`config.mk`:
```
export PLATFORM = asap7
export DESIGN_NAME = pbus_cycle_ctrl
export DESIGN_NICKNAME = d
export VERILOG_FILES = /design/src/rtl/pbus_cycle_ctrl.sv
export SDC_FILE = /design/constraint.sdc
export NUM_CORES = 1
export LEC_CHECK = 0
export ABC_AREA = 1
export BUFFER_PORTS_ARGS = -buffer_cell BUFx2_ASAP7_75t_R
export CAP_MARGIN = 20
export CORE_MARGIN = 2.5
export CORE_UTILIZATION = 55
export CORNER = BC
export CTS_CLUSTER_SIZE = 25
export DETAILED_ROUTE_END_ITERATION = 7
export PLACE_DENSITY = 0.91
export REMOVE_ABC_BUFFERS = 1
export SLEW_MARGIN = 20
export SYNTH_ARGS = -nofsm -noshare
export SYNTH_HDL_FRONTEND = slang
export SYNTH_SLANG_ARGS = --single-unit
```
`constraint.sdc`:
```
# times in ps, capacitances in fF
create_clock -name Clk -period 815 [get_ports Clk]
set_input_delay 40.75 -clock Clk [delete_from_list [all_inputs] [get_ports Clk]]
set_output_delay 40.75 -clock Clk [all_outputs]
set_load 2 [all_outputs]
```
`src/rtl/pbus_cycle_ctrl.sv`:
```
// pbus_cycle_ctrl
//   Sequencer between the asynchronous processor bus (PBus) and the synchronous
//   core datapath. Runs one transaction at a time: it synchronises the active-low
//   PBus strobes, latches address/write data, issues a single-cycle RD or WR
//   command, waits (bounded) for the core Ack, then holds PBusReadyN low until
//   the bus releases its strobe.
//
// Parameters
//   SYNC_STAGES : flops per strobe synchroniser (>= 2)
//   TIMEOUT     : maximum WAITACK cycles before an error completion (>= 1)
//
// Ports
//   Clk, Reset            : clock (rising edge), asynchronous active-high reset
//   PBusRDN, PBusWRN      : asynchronous active-low read/write strobes
//   PBusAddr, PBusDataIn  : bus word address and write data
//   RdData, Ack           : core read data and completion
//   ErrClr                : synchronous clear of BusErr
//   RD, WR                : one-cycle commands to the core
//   Addr, WrData          : latched address and write data
//   PBusDataOut, DataOE   : registered read data and its output-buffer enable
//   PBusReadyN            : active-low bus ready
//   BusErr                : sticky error flag (conflict or timeout)
module pbus_cycle_ctrl #(
  parameter int SYNC_STAGES = 2,
  parameter int TIMEOUT     = 255
) (
  input  logic        Clk,
  input  logic        Reset,
  input  logic        PBusRDN,
  input  logic        PBusWRN,
  input  logic [16:2] PBusAddr,
  input  logic [31:0] PBusDataIn,
  input  logic [31:0] RdData,
  input  logic        Ack,
  input  logic        ErrClr,
  output logic        RD,
  output logic        WR,
  output logic [16:2] Addr,
  output logic [31:0] WrData,
  output logic [31:0] PBusDataOut,
  output logic        DataOE,
  output logic        PBusReadyN,
  output logic        BusErr
);

  localparam int CNT_W = $clog2(TIMEOUT + 1);
  localparam logic [CNT_W-1:0] CNT_LAST = CNT_W'(TIMEOUT - 1);

  if (SYNC_STAGES < 2) begin : g_bad_sync
    $error("pbus_cycle_ctrl: SYNC_STAGES must be at least 2");
  end
  if (TIMEOUT < 1) begin : g_bad_timeout
    $error("pbus_cycle_ctrl: TIMEOUT must be at least 1");
  end

  typedef enum logic [2:0] {
    IDLE,
    CMD,
    WAITACK,
    READY,
    DRAIN
  } state_t;

  logic [SYNC_STAGES-1:0] rd_sync;
  logic [SYNC_STAGES-1:0] wr_sync;
  logic                   rd_s;
  logic                   wr_s;
  logic                   strobe_s;
  logic                   timeout_hit;

  state_t                 state;
  logic                   op_rd;
  logic [CNT_W-1:0]       cnt;

  // Strobe synchronisers: inverted on entry so "1" means strobe active and
  // the reset value is "strobe inactive".
  always_ff @(posedge Clk or posedge Reset) begin
    if (Reset) begin
      rd_sync <= '0;
      wr_sync <= '0;
    end else begin
      rd_sync <= {rd_sync[SYNC_STAGES-2:0], ~PBusRDN};
      wr_sync <= {wr_sync[SYNC_STAGES-2:0], ~PBusWRN};
    end
  end

  assign rd_s        = rd_sync[SYNC_STAGES-1];
  assign wr_s        = wr_sync[SYNC_STAGES-1];
  // Only the strobe that opened the transaction governs its completion.
  assign strobe_s    = op_rd ? rd_s : wr_s;
  assign timeout_hit = (cnt == CNT_LAST);

  always_ff @(posedge Clk or posedge Reset) begin
    if (Reset) begin
      state       <= IDLE;
      op_rd       <= 1'b0;
      cnt         <= '0;
      RD          <= 1'b0;
      WR          <= 1'b0;
      Addr        <= '0;
      WrData      <= '0;
      PBusDataOut <= '0;
      DataOE      <= 1'b0;
      PBusReadyN  <= 1'b1;
      BusErr      <= 1'b0;
    end else begin
      RD <= 1'b0;
      WR <= 1'b0;
      // Clear first; any set below in the same cycle overrides it.
      if (ErrClr) begin
        BusErr <= 1'b0;
      end

      case (state)
        IDLE: begin
          if (rd_s && wr_s) begin
            BusErr <= 1'b1;
            state  <= DRAIN;
          end else if (rd_s) begin
            Addr  <= PBusAddr;
            op_rd <= 1'b1;
            RD    <= 1'b1;
            state <= CMD;
          end else if (wr_s) begin
            Addr   <= PBusAddr;
            WrData <= PBusDataIn;
            op_rd  <= 1'b0;
            WR     <= 1'b1;
            state  <= CMD;
          end
        end

        CMD: begin
          cnt   <= '0;
          state <= WAITACK;
        end

        WAITACK: begin
          if (Ack || timeout_hit) begin
            if (Ack) begin
              if (op_rd) begin
                PBusDataOut <= RdData;
              end
            end else begin
              BusErr <= 1'b1;
              if (op_rd) begin
                PBusDataOut <= 32'hFFFF_FFFF;
              end
            end
            // A strobe already released means nobody is waiting for ready.
            if (strobe_s) begin
              PBusReadyN <= 1'b0;
              DataOE     <= op_rd;
              state      <= READY;
            end else begin
              state <= DRAIN;
            end
          end else begin
            cnt <= cnt + 1'b1;
          end
        end

        READY: begin
          if (!strobe_s) begin
            PBusReadyN <= 1'b1;
            DataOE     <= 1'b0;
            state      <= IDLE;
          end
        end

        DRAIN: begin
          if (!rd_s && !wr_s) begin
            state <= IDLE;
          end
        end

        default: state <= IDLE;
      endcase
    end
  end

endmodule

```
==> metrics.yaml, run 1 <==
peakVddDrop_mv: 2.11
ys_types: 27
clockBufferDepth: 2
final_area_sq_um: 105
syn_area_sq_um: 83.7
critPathKind: "flop to flop"
worstSkewPairLatency_ps: 49
die_h_um: 17.3
wl_m3_um: 809
row_count: 44
start_util_pct: 57.4
finalSetupViolCount: 0
grt_pass1_wl_mm: 2.80
ctsResizeCount: 0
first_iter_violations: 116
io_buffers: 168
maxCapViolCount: 0
wl_m4_um: 290
tightest_slew_ps: 202
grt_pass1_vias: 5258
die-area_sq_um: 300
fin_nets: 963
clkSlewWorstSetupHoldPaths_ps: 22
fin_crit_sh_pct: 45.6
place.gp.congestion: 0.566
finalSetupTns_ps: 0
root_buffer: "BUFx4"
yosys_register_bits: 100
htree_levels: 3
rrSetupSlack_ps: 444
die_x_um: 17.3
wl_per_cell_um: 1.89
synth-compound-area-share_pct: 10.4
drc_errors: 0
p_leak_nw: 53.6
antenna_cells: 0
gr-total-overflow: 0
synth_comb_area_leader: "simple AND/OR/NAND/NOR gates"
grt_max_degree: 60
synthSimpleGateAreaFrac_pct: 33.1
synth_xor_xnor_area_share_pct: 0.383
finalCriticalPeriod_ps: 371
cts_setup_buffers: 0
hold_class: "input port to flop"
max_freq_mhz: 2690
place_area_sq_um: 100
rsz0062_at_grt: "false"
synthAdderAreaFrac_pct: 0
drive_gt1_share_pct: 38.7
hold_viol: 0
wl_m2_um: 653
numCtsBuffers: 9
routed_wl_mm: 1.84
crit_path_start: "state[2]$_DFFE_PP0P_"
crit_fanout: 33
worstPathRequired_ps: 852
rr_worst_depth: 9
dp_hpwl_mm: 1.45
syn_inst: 595
r2r_start: "state[2]$_DFFE_PP0P_"
grt.total_usage_pct: 7.23
core_sq_um: 146
drtPass1Iterations: 4
timing.rr.end: "PBusDataOut[22]$_DFFE_PP0P_"
vias_per_cell: 5.72
power_density_mw_per_mm2: 8920
yosysSeqAreaShare_pct: 45.3
area_growth_pct: 25.4
arrival_ps: 408
run_status: "completed"
slew_headroom_pct: 36.8
via_count: 5552
clock_sinks: 100
cp-start-kind: "flop"
syn_area_per_cell_sq_um: 0.141
fillers: 677
yosysWarnings: 1
cts_tree: "built"
slew_violations: 0
crit_path_end_kind: "flop"
timing.critical_path.to: "PBusDataOut[22]$_DFFE_PP0P_"
drtAntennaViolNets: 0
finClkSkew_ps: 3.16
io-pin-count: 169
[worst max-delay path, cell delays in order, from the launching register on]
cell and delay [ps]:
DFFASRHQNx1 65, INVx3 16, NOR2x2 15, NAND2x2 27, NOR2x2 66, NAND2x2 74, BUFx16f 32, BUFx16f 22
NAND2x2 10, NAND2x2 8
[flip-flops by register name, indices dropped and copies added (netlist names), 2 cells and up]
name	flops
PBusDataOut	32
state	3
cnt	8
rd_sync	2
wr_sync	2
Addr	15
WrData	32
[logic make-up after synthesis]
kind of cell    after synthesis
flops                       100
compound gates               79
other cells                   1
xor+xnor                      2
simple gates                243
buf+inv                     170
[worst min-delay path by stage]
stage,startpoint,endpoint,slack [ps],cells past startpoint
after CTS,PBusDataIn[21],WrData[21]$_DFFE_PP0P_,0.01,3
final,PBusDataIn[10],WrData[10]$_DFFE_PP0P_,1,3
after detailed placement,wr_sync[0]$_DFF_PP0_,wr_sync[1]$_DFF_PP0_,31,1
after global routing,PBusDataIn[10],WrData[10]$_DFFE_PP0P_,-0.3,3
after global placement,wr_sync[0]$_DFF_PP0_,wr_sync[1]$_DFF_PP0_,31,1
after floorplan,rd_sync[0]$_DFF_PP0_,rd_sync[1]$_DFF_PP0_,31,1
[synthesized netlist by cell type]
| master | n | area, sq um |
|---|---|---|
| OA21x2 | 18 | 1.84 |
| DFFASRHQNx1 | 100 | 37.9 |
| BUFx6f | 1 | 0.146 |
| XOR2x2 | 1 | 0.160 |
| BUFx3 | 5 | 0.437 |
| BUFx12f | 3 | 0.787 |
| NOR2x1 | 18 | 1.57 |
| NOR3x1 | 1 | 0.160 |
| AND2x2 | 2 | 0.175 |
| OR2x2 | 33 | 2.89 |
| AO21x1 | 9 | 0.787 |
| AND4x1 | 2 | 0.204 |
| NOR2x2 | 3 | 0.437 |
| OR5x1 | 1 | 0.117 |
| OR4x1 | 1 | 0.102 |
| NAND2x1 | 81 | 7.09 |
| NAND3x1 | 33 | 5.29 |
| OAI21x1 | 46 | 5.37 |
| NAND2x2 | 64 | 9.33 |
| TIEHIx1 | 1 | 0.0437 |
| INVx1 | 141 | 6.17 |
| INVx3 | 1 | 0.0729 |
| INVx2 | 1 | 0.0583 |
| BUFx2 | 18 | 1.31 |
| AND3x1 | 4 | 0.350 |
| AOI21x1 | 6 | 0.700 |
| XNOR2x2 | 1 | 0.160 |
[metrics by stage]
step	worst slack, ps	utilization (%)	power [mW]	hold WS (ps)	instances
2_1_floorplan	453	-	0.696	30.8	667
3_3_place_gp	398	68.9	0.817	31.2	925
3_5_place_dp	388	68.9	0.827	31.5	925
4_1_cts	419	71.2	0.940	0.0119	961
5_1_grt	428	72.0	0.972	-0.324	971
6_report	444	72.0	0.936	1.20	971
[layer usage]
metal	vias up	share of wire [%]	global-route usage, %
M3	379	44	12.9
M6	3	0	0
M2	2889	35	15.5
M1	2209	-	-
M7	-	0.054	0
M4	69	16	4.95
M5	3	4.6	2.35
[layout by cell type, fill, tap and decap left out, types with 2 or more instances in the layout]
cell | Yosys | layout
INVx1 | 141 | 140
NAND2x1 | 81 | 81
AND4x1 | 2 | 2
NAND2x2 | 64 | 64
NOR2x1 | 18 | 18
BUFx2 | 18 | 196
AOI21x1 | 6 | 6
BUFx4 | 0 | 9
TIEHIx1 | 1 | 100
NAND3x1 | 33 | 33
BUFx3 | 5 | 2
BUFx16f | 0 | 2
AND2x2 | 2 | 2
NOR2x2 | 3 | 3
OA21x2 | 18 | 18
INVx5 | 0 | 2
INVx3 | 1 | 3
AO21x1 | 9 | 9
AND3x1 | 4 | 4
OR2x2 | 33 | 33
INVx2 | 1 | 2
BUFx12 | 0 | 2
DFFASRHQNx1 | 100 | 100
OAI21x1 | 46 | 46
[final cells by class]
cell class | instances | area, sq um | share of cell area, %
Clock buffer | 12 | 1.56 | 1.49
Clock inverter | 4 | 0.350 | 0.334
Inverter | 143 | 6.31 | 6.02
Multi-Input combinational cell | 324 | 36.7 | 35.0
Sequential cell | 100 | 37.9 | 36.1
Tap cell | 88 | 2.57 | 2.45
Tie cell | 100 | 4.37 | 4.17
Timing Repair Buffer | 200 | 15.1 | 14.4
[power by group]
part           internal (mW)  switching, mW  leakage [nW]
clock                 0.0519         0.0626          1.55
combinational          0.202          0.285          40.7
sequential             0.293         0.0418          11.4
total                  0.546          0.389          53.6
[timing repair]
item / CTS / global route
hold buffers: 20 / 8
endpoints found under the setup margin: 0 / 0
endpoints found under the hold margin: 20 / 8
Power figures use the tool's default switching activity.
==> run 2, diff against run 1 <==
- CORE_UTILIZATION: 55 -> 49
- PLACE_DENSITY: 0.91 -> 0.86
- clock period: 815 -> 310 ps (I/O delays scaled with it)
==> metrics.yaml, run 2 (synthesis gave the netlist of run 1 again) <==
finalWorstSetupSlack_ps: 44.2
clock_sinks: 100
slew_violations: 0
layout_commonest_cell: "BUFx2"
worstSkewPairLatency_ps: 51
via_count: 6447
peakVddDrop_mv: 5.80
tightest_slew_ps: 146
finalSetupViolCount: 0
rsz0062_at_grt: "false"
start_util_pct: 50.7
root_buffer: "BUFx4"
ctsResizeCount: 0
numCtsBuffers: 9
slew_headroom_pct: 54.4
place_area_sq_um: 101
fin_util_pct: 70.8
wl_m2_um: 697
die_h_um: 18.1
rrSetupSlack_ps: 44
grt_pass1_vias: 6269
clockBufferDepth: 2
fin_nets: 1127
drtPass1Iterations: 4
routed_wl_mm: 2.14
maxCapViolCount: 0
grt_max_degree: 58
finalCriticalPeriod_ps: 266
drc_errors: 0
crit_path_end_kind: "flop"
clkSlewWorstSetupHoldPaths_ps: 23
cts_setup_buffers: 0
die-area_sq_um: 326
row_count: 47
drtAntennaViolNets: 0
p_leak_nw: 60.1
hold_viol: 0
worstPathCellList: "INVx1, OR5x2, BUFx6f, NAND2x1, OAI21x1"
slowest_stage: "DFFASRHQNx1"
run_status: "completed"
path_buf_inv: 2
arrival_ps: 311
htree_levels: 3
crit_family: "simple AND/OR/NAND/NOR gates"
top_regs: "PBusDataOut (32), WrData (32), Addr (15)"
crit_fanout: 57
power_density_mw_per_mm2: 21700
cp-start-kind: "flop"
die_x_um: 18.1
place.gp.congestion: 0.544
grt.total_usage_pct: 7.98
wl_m3_mm: 1.06
hold_ws_ps: 2.40
worstPathRequired_ps: 355
first_iter_violations: 104
gr-total-overflow: 0
finClkSkew_ps: 3.80
critPathMaxStageDelay_ps: 66
grt_pass1_wl_mm: 3.29
wl_per_cell_um: 1.88
hold_class: "input port to async pin"
antenna_cells: 0
vias_per_cell: 5.65
dp_hpwl_mm: 1.42
io_buffers: 168
most-common-layout-cells: "BUFx2 (354), INVx1 (140), DFFASRHQNx1 (100), TIEHIx1 (100), NAND2x1 (81)"
max_freq_mhz: 3760
core_sq_um: 165
fin_crit_sh_pct: 85.8
io-pin-count: 169
wl_m4_um: 284
cts_hold_buf: 186
drive_gt1_share_pct: 48.3
area_growth_pct: 39.7
cts_tree: "built"
dp_worst_setup_slack_ps: 66.6
critPathKind: "flop to flop"
final_area_sq_um: 117
==> run 2: area by class of cell <==
class	instances	area, sq um
flip-flops and latches	100	37.9
clock buffers	9	0.919
repair buffers	364	26.9
clock inverters	7	0.933
well taps	94	2.74
fillers	713	48.3
multi-input cells	324	36.7
inverters	143	6.31
tie cells	100	4.37
==> run 2: final timing paths <==
| check | to | start | depth (start not counted) |
|---|---|---|---|
| setup / recovery | WrData[15]$_DFFE_PP0P_ | state[0]$_DFFE_PP0P_ | 5 |
| setup reg to reg | WrData[15]$_DFFE_PP0P_ | state[0]$_DFFE_PP0P_ | 5 |
| min in group Clk | BusErr$_DFF_PP0_ | ErrClr | 5 |
| hold reg to reg | wr_sync[1]$_DFF_PP0_ | wr_sync[0]$_DFF_PP0_ | 1 |
| max in group asynchronous | PBusReadyN$_DFFE_PP1P_ | Reset | 5 |
| hold / removal | Addr[6]$_DFFE_PP0P_ | Reset | 4 |
==> run 2: per-layer routing <==
layer	GRT usage, %	up-vias	part of all wire (%)
M1	-	2537	-
M2	15.6	3354	33
M3	16.7	468	50
M4	3.88	88	13
M5	2.72	0	4.6
M6	0	0	0
M7	0	-	0
==> run 2: where the power goes <==
group,internal (mW),switching (mW)
Clock,0.0891,0.187
Combinational,0.597,0.781
Sequential,0.769,0.113
==> run 2: worst register-to-register path: cells and delay by family (launching register included) <==
kind / cells / stage delay (ps)
simple gates: 2 / 130
flops: 1 / 66
buf+inv: 2 / 50
compound gates: 1 / 13
==> run 2: through the flow <==
| step | setup TNS, ps | power, mW | std cells |
|---|---|---|---|
| 5_1_grt | 0 | 2.63 | 1141 |
| 3_5_place_dp | 0 | 2.16 | 939 |
| 2_1_floorplan | -2612 | 1.83 | 667 |
| 4_1_cts | 0 | 2.53 | 1141 |
| 3_3_place_gp | 0 | 2.15 | 939 |
| 6_report | 0 | 2.54 | 1141 |
==> run 3, diff against run 2 <==
- CAP_MARGIN: 20 -> 0
- CORE_UTILIZATION: 49 -> 50
- CTS_BUF_LIST: unset -> BUFx4_ASAP7_75t_R
- PLACE_DENSITY: 0.86 -> 0.88
==> metrics.yaml, run 3 (synthesis gave the netlist of run 1 again) <==
dp_worst_setup_slack_ps: 70.0
clock_sinks: 100
hold_viol: 0
grt_max_degree: 55
multiInputGateArea_sq_um: 36.7
top_regs: "PBusDataOut (32), WrData (32), Addr (15)"
fin_nets: 1119
crit_fanout: 32
via_count: 6627
peakVddDrop_mv: 5.41
io-pin-count: 169
slowest_stage: "DFFASRHQNx1"
die_x_um: 17.9
p_leak_nw: 59.6
finClkSkew_ps: 3.65
drc_errors: 0
row_count: 47
vias_per_cell: 5.85
die-area_sq_um: 322
root_buffer: "BUFx4"
p_total_mw: 2.50
finalCriticalPeriod_ps: 250
routed_wl_mm: 2.18
grt_pass1_wl_mm: 3.39
max_freq_mhz: 4000
run_status: "completed"
drtPass1Iterations: 4
drtAntennaViolNets: 0
first_iter_violations: 127
htree_levels: 3
wl_m2_um: 671
maxCapViolCount: 0
rsz0062_at_grt: "false"
clockBufferDepth: 2
worstSkewPairLatency_ps: 49
grt_pass1_vias: 6453
place_area_sq_um: 101
core_sq_um: 163
dp_hpwl_mm: 1.45
slew_violations: 0
stdcell_count: 1133
wl_m3_mm: 1.08
finalSetupViolCount: 0
wl_per_cell_um: 1.92
critPathMaxStageDelay_ps: 65
die_h_um: 17.9
fin_util_pct: 71.1
arrival_ps: 295
antenna_cells: 0
io_buffers: 168
cts_tree: "built"
final_area_sq_um: 116
area_growth_pct: 38.6
crit_path_end_kind: "flop"
dp.cells: 939
gr-total-overflow: 0
layout_commonest_cell: "BUFx2"
tightest_slew_ps: 150
wl_m4_um: 334
worstPathCellList: "INVx3, NOR2x2, NAND2x2, NOR2x2, BUFx3, NAND3x1, NAND2x2"
drive_gt1_share_pct: 47.9
ff_latch_area_sq_um: 37.9
slew_headroom_pct: 53.1
finalWorstSetupSlack_ps: 60.2
hold_ws_ps: 2.65
place.gp.congestion: 0.548
grt.total_usage_pct: 8.22
clkSlewWorstSetupHoldPaths_ps: 23
critPathKind: "flop to flop"
fillers: 715
fin_crit_sh_pct: 80.6
finalSetupTns_ps: 0
power_density_mw_per_mm2: 21500
start_util_pct: 51.3
hold_class: "input port to async pin"
numCtsBuffers: 9
worstPathRequired_ps: 356
most-common-layout-cells: "BUFx2 (346), INVx1 (140), DFFASRHQNx1 (100), TIEHIx1 (100), NAND2x1 (81)"
cp-start-kind: "flop"
[run 3: changes by cell type in the layout (fill, tap and decap cells not counted), moves of 2 or more]
cell | before | now
INVx5 | 4 | 2
INVx4 | 2 | 0
BUFx2 | 354 | 346
INVx3 | 1 | 3
INVx2 | 2 | 4
[run 3: timing repair]
item | in CTS | in global routing
setup buffers | 0 | 0
hold endpoints to repair | 106 | 2
hold buffers | 176 | 2
resized for setup | 0 | 0
[run 3: area by class of cell]
type                       count  area share, %
timing repair buffer         356           22.8
inverter                     143           5.44
tie                          100           3.77
sequential                   100           32.7
multi-input combinational    324           31.7
clock buffer                  10          0.880
tap                           94           2.36
clock inverter                 6          0.402
[run 3: metal layers]
metal | share of wire [%] | up-vias | global-route usage, %
M1 | - | 2521 | -
M6 | 0 | 0 | 0
M7 | 0 | - | 0
M5 | 4.1 | 0 | 2.54
M3 | 50 | 476 | 17.0
M2 | 31 | 3532 | 15.5
M4 | 15 | 98 | 5.04
[run 3: worst max-delay path, delay by kind of cell, from the launching register on]
| kind | cells | cell delay [ps] |
|---|---|---|
| DFF | 1 | 65 |
| and+or+nand+nor | 5 | 100 |
| buffers and inverters | 2 | 60 |
[run 3: worst paths after layout]
kind / cells past startpoint / start / slack (ps) / end
setup / recovery: 7 / state[2]$_DFFE_PP0P_ / 60 / PBusDataOut[4]$_DFFE_PP0P_
hold reg to reg: 1 / wr_sync[0]$_DFF_PP0_ / 31 / wr_sync[1]$_DFF_PP0_
max in group asynchronous: 5 / Reset / 202 / cnt[7]$_DFFE_PP0P_
min in group Clk: 4 / PBusAddr[5] / 3 / Addr[5]$_DFFE_PP0P_
setup reg to reg: 7 / state[2]$_DFFE_PP0P_ / 60 / PBusDataOut[4]$_DFFE_PP0P_
hold / removal: 4 / Reset / 3 / Addr[15]$_DFFE_PP0P_
[run 3: power breakdown]
| part | internal, mW | switching, mW | total, mW | leakage (nW) |
|---|---|---|---|---|
| sequential | 0.769 | 0.113 | 0.882 | 11.4 |
| clock | 0.0884 | 0.169 | 0.258 | 1.09 |
| combinational | 0.578 | 0.780 | 1.36 | 47.1 |
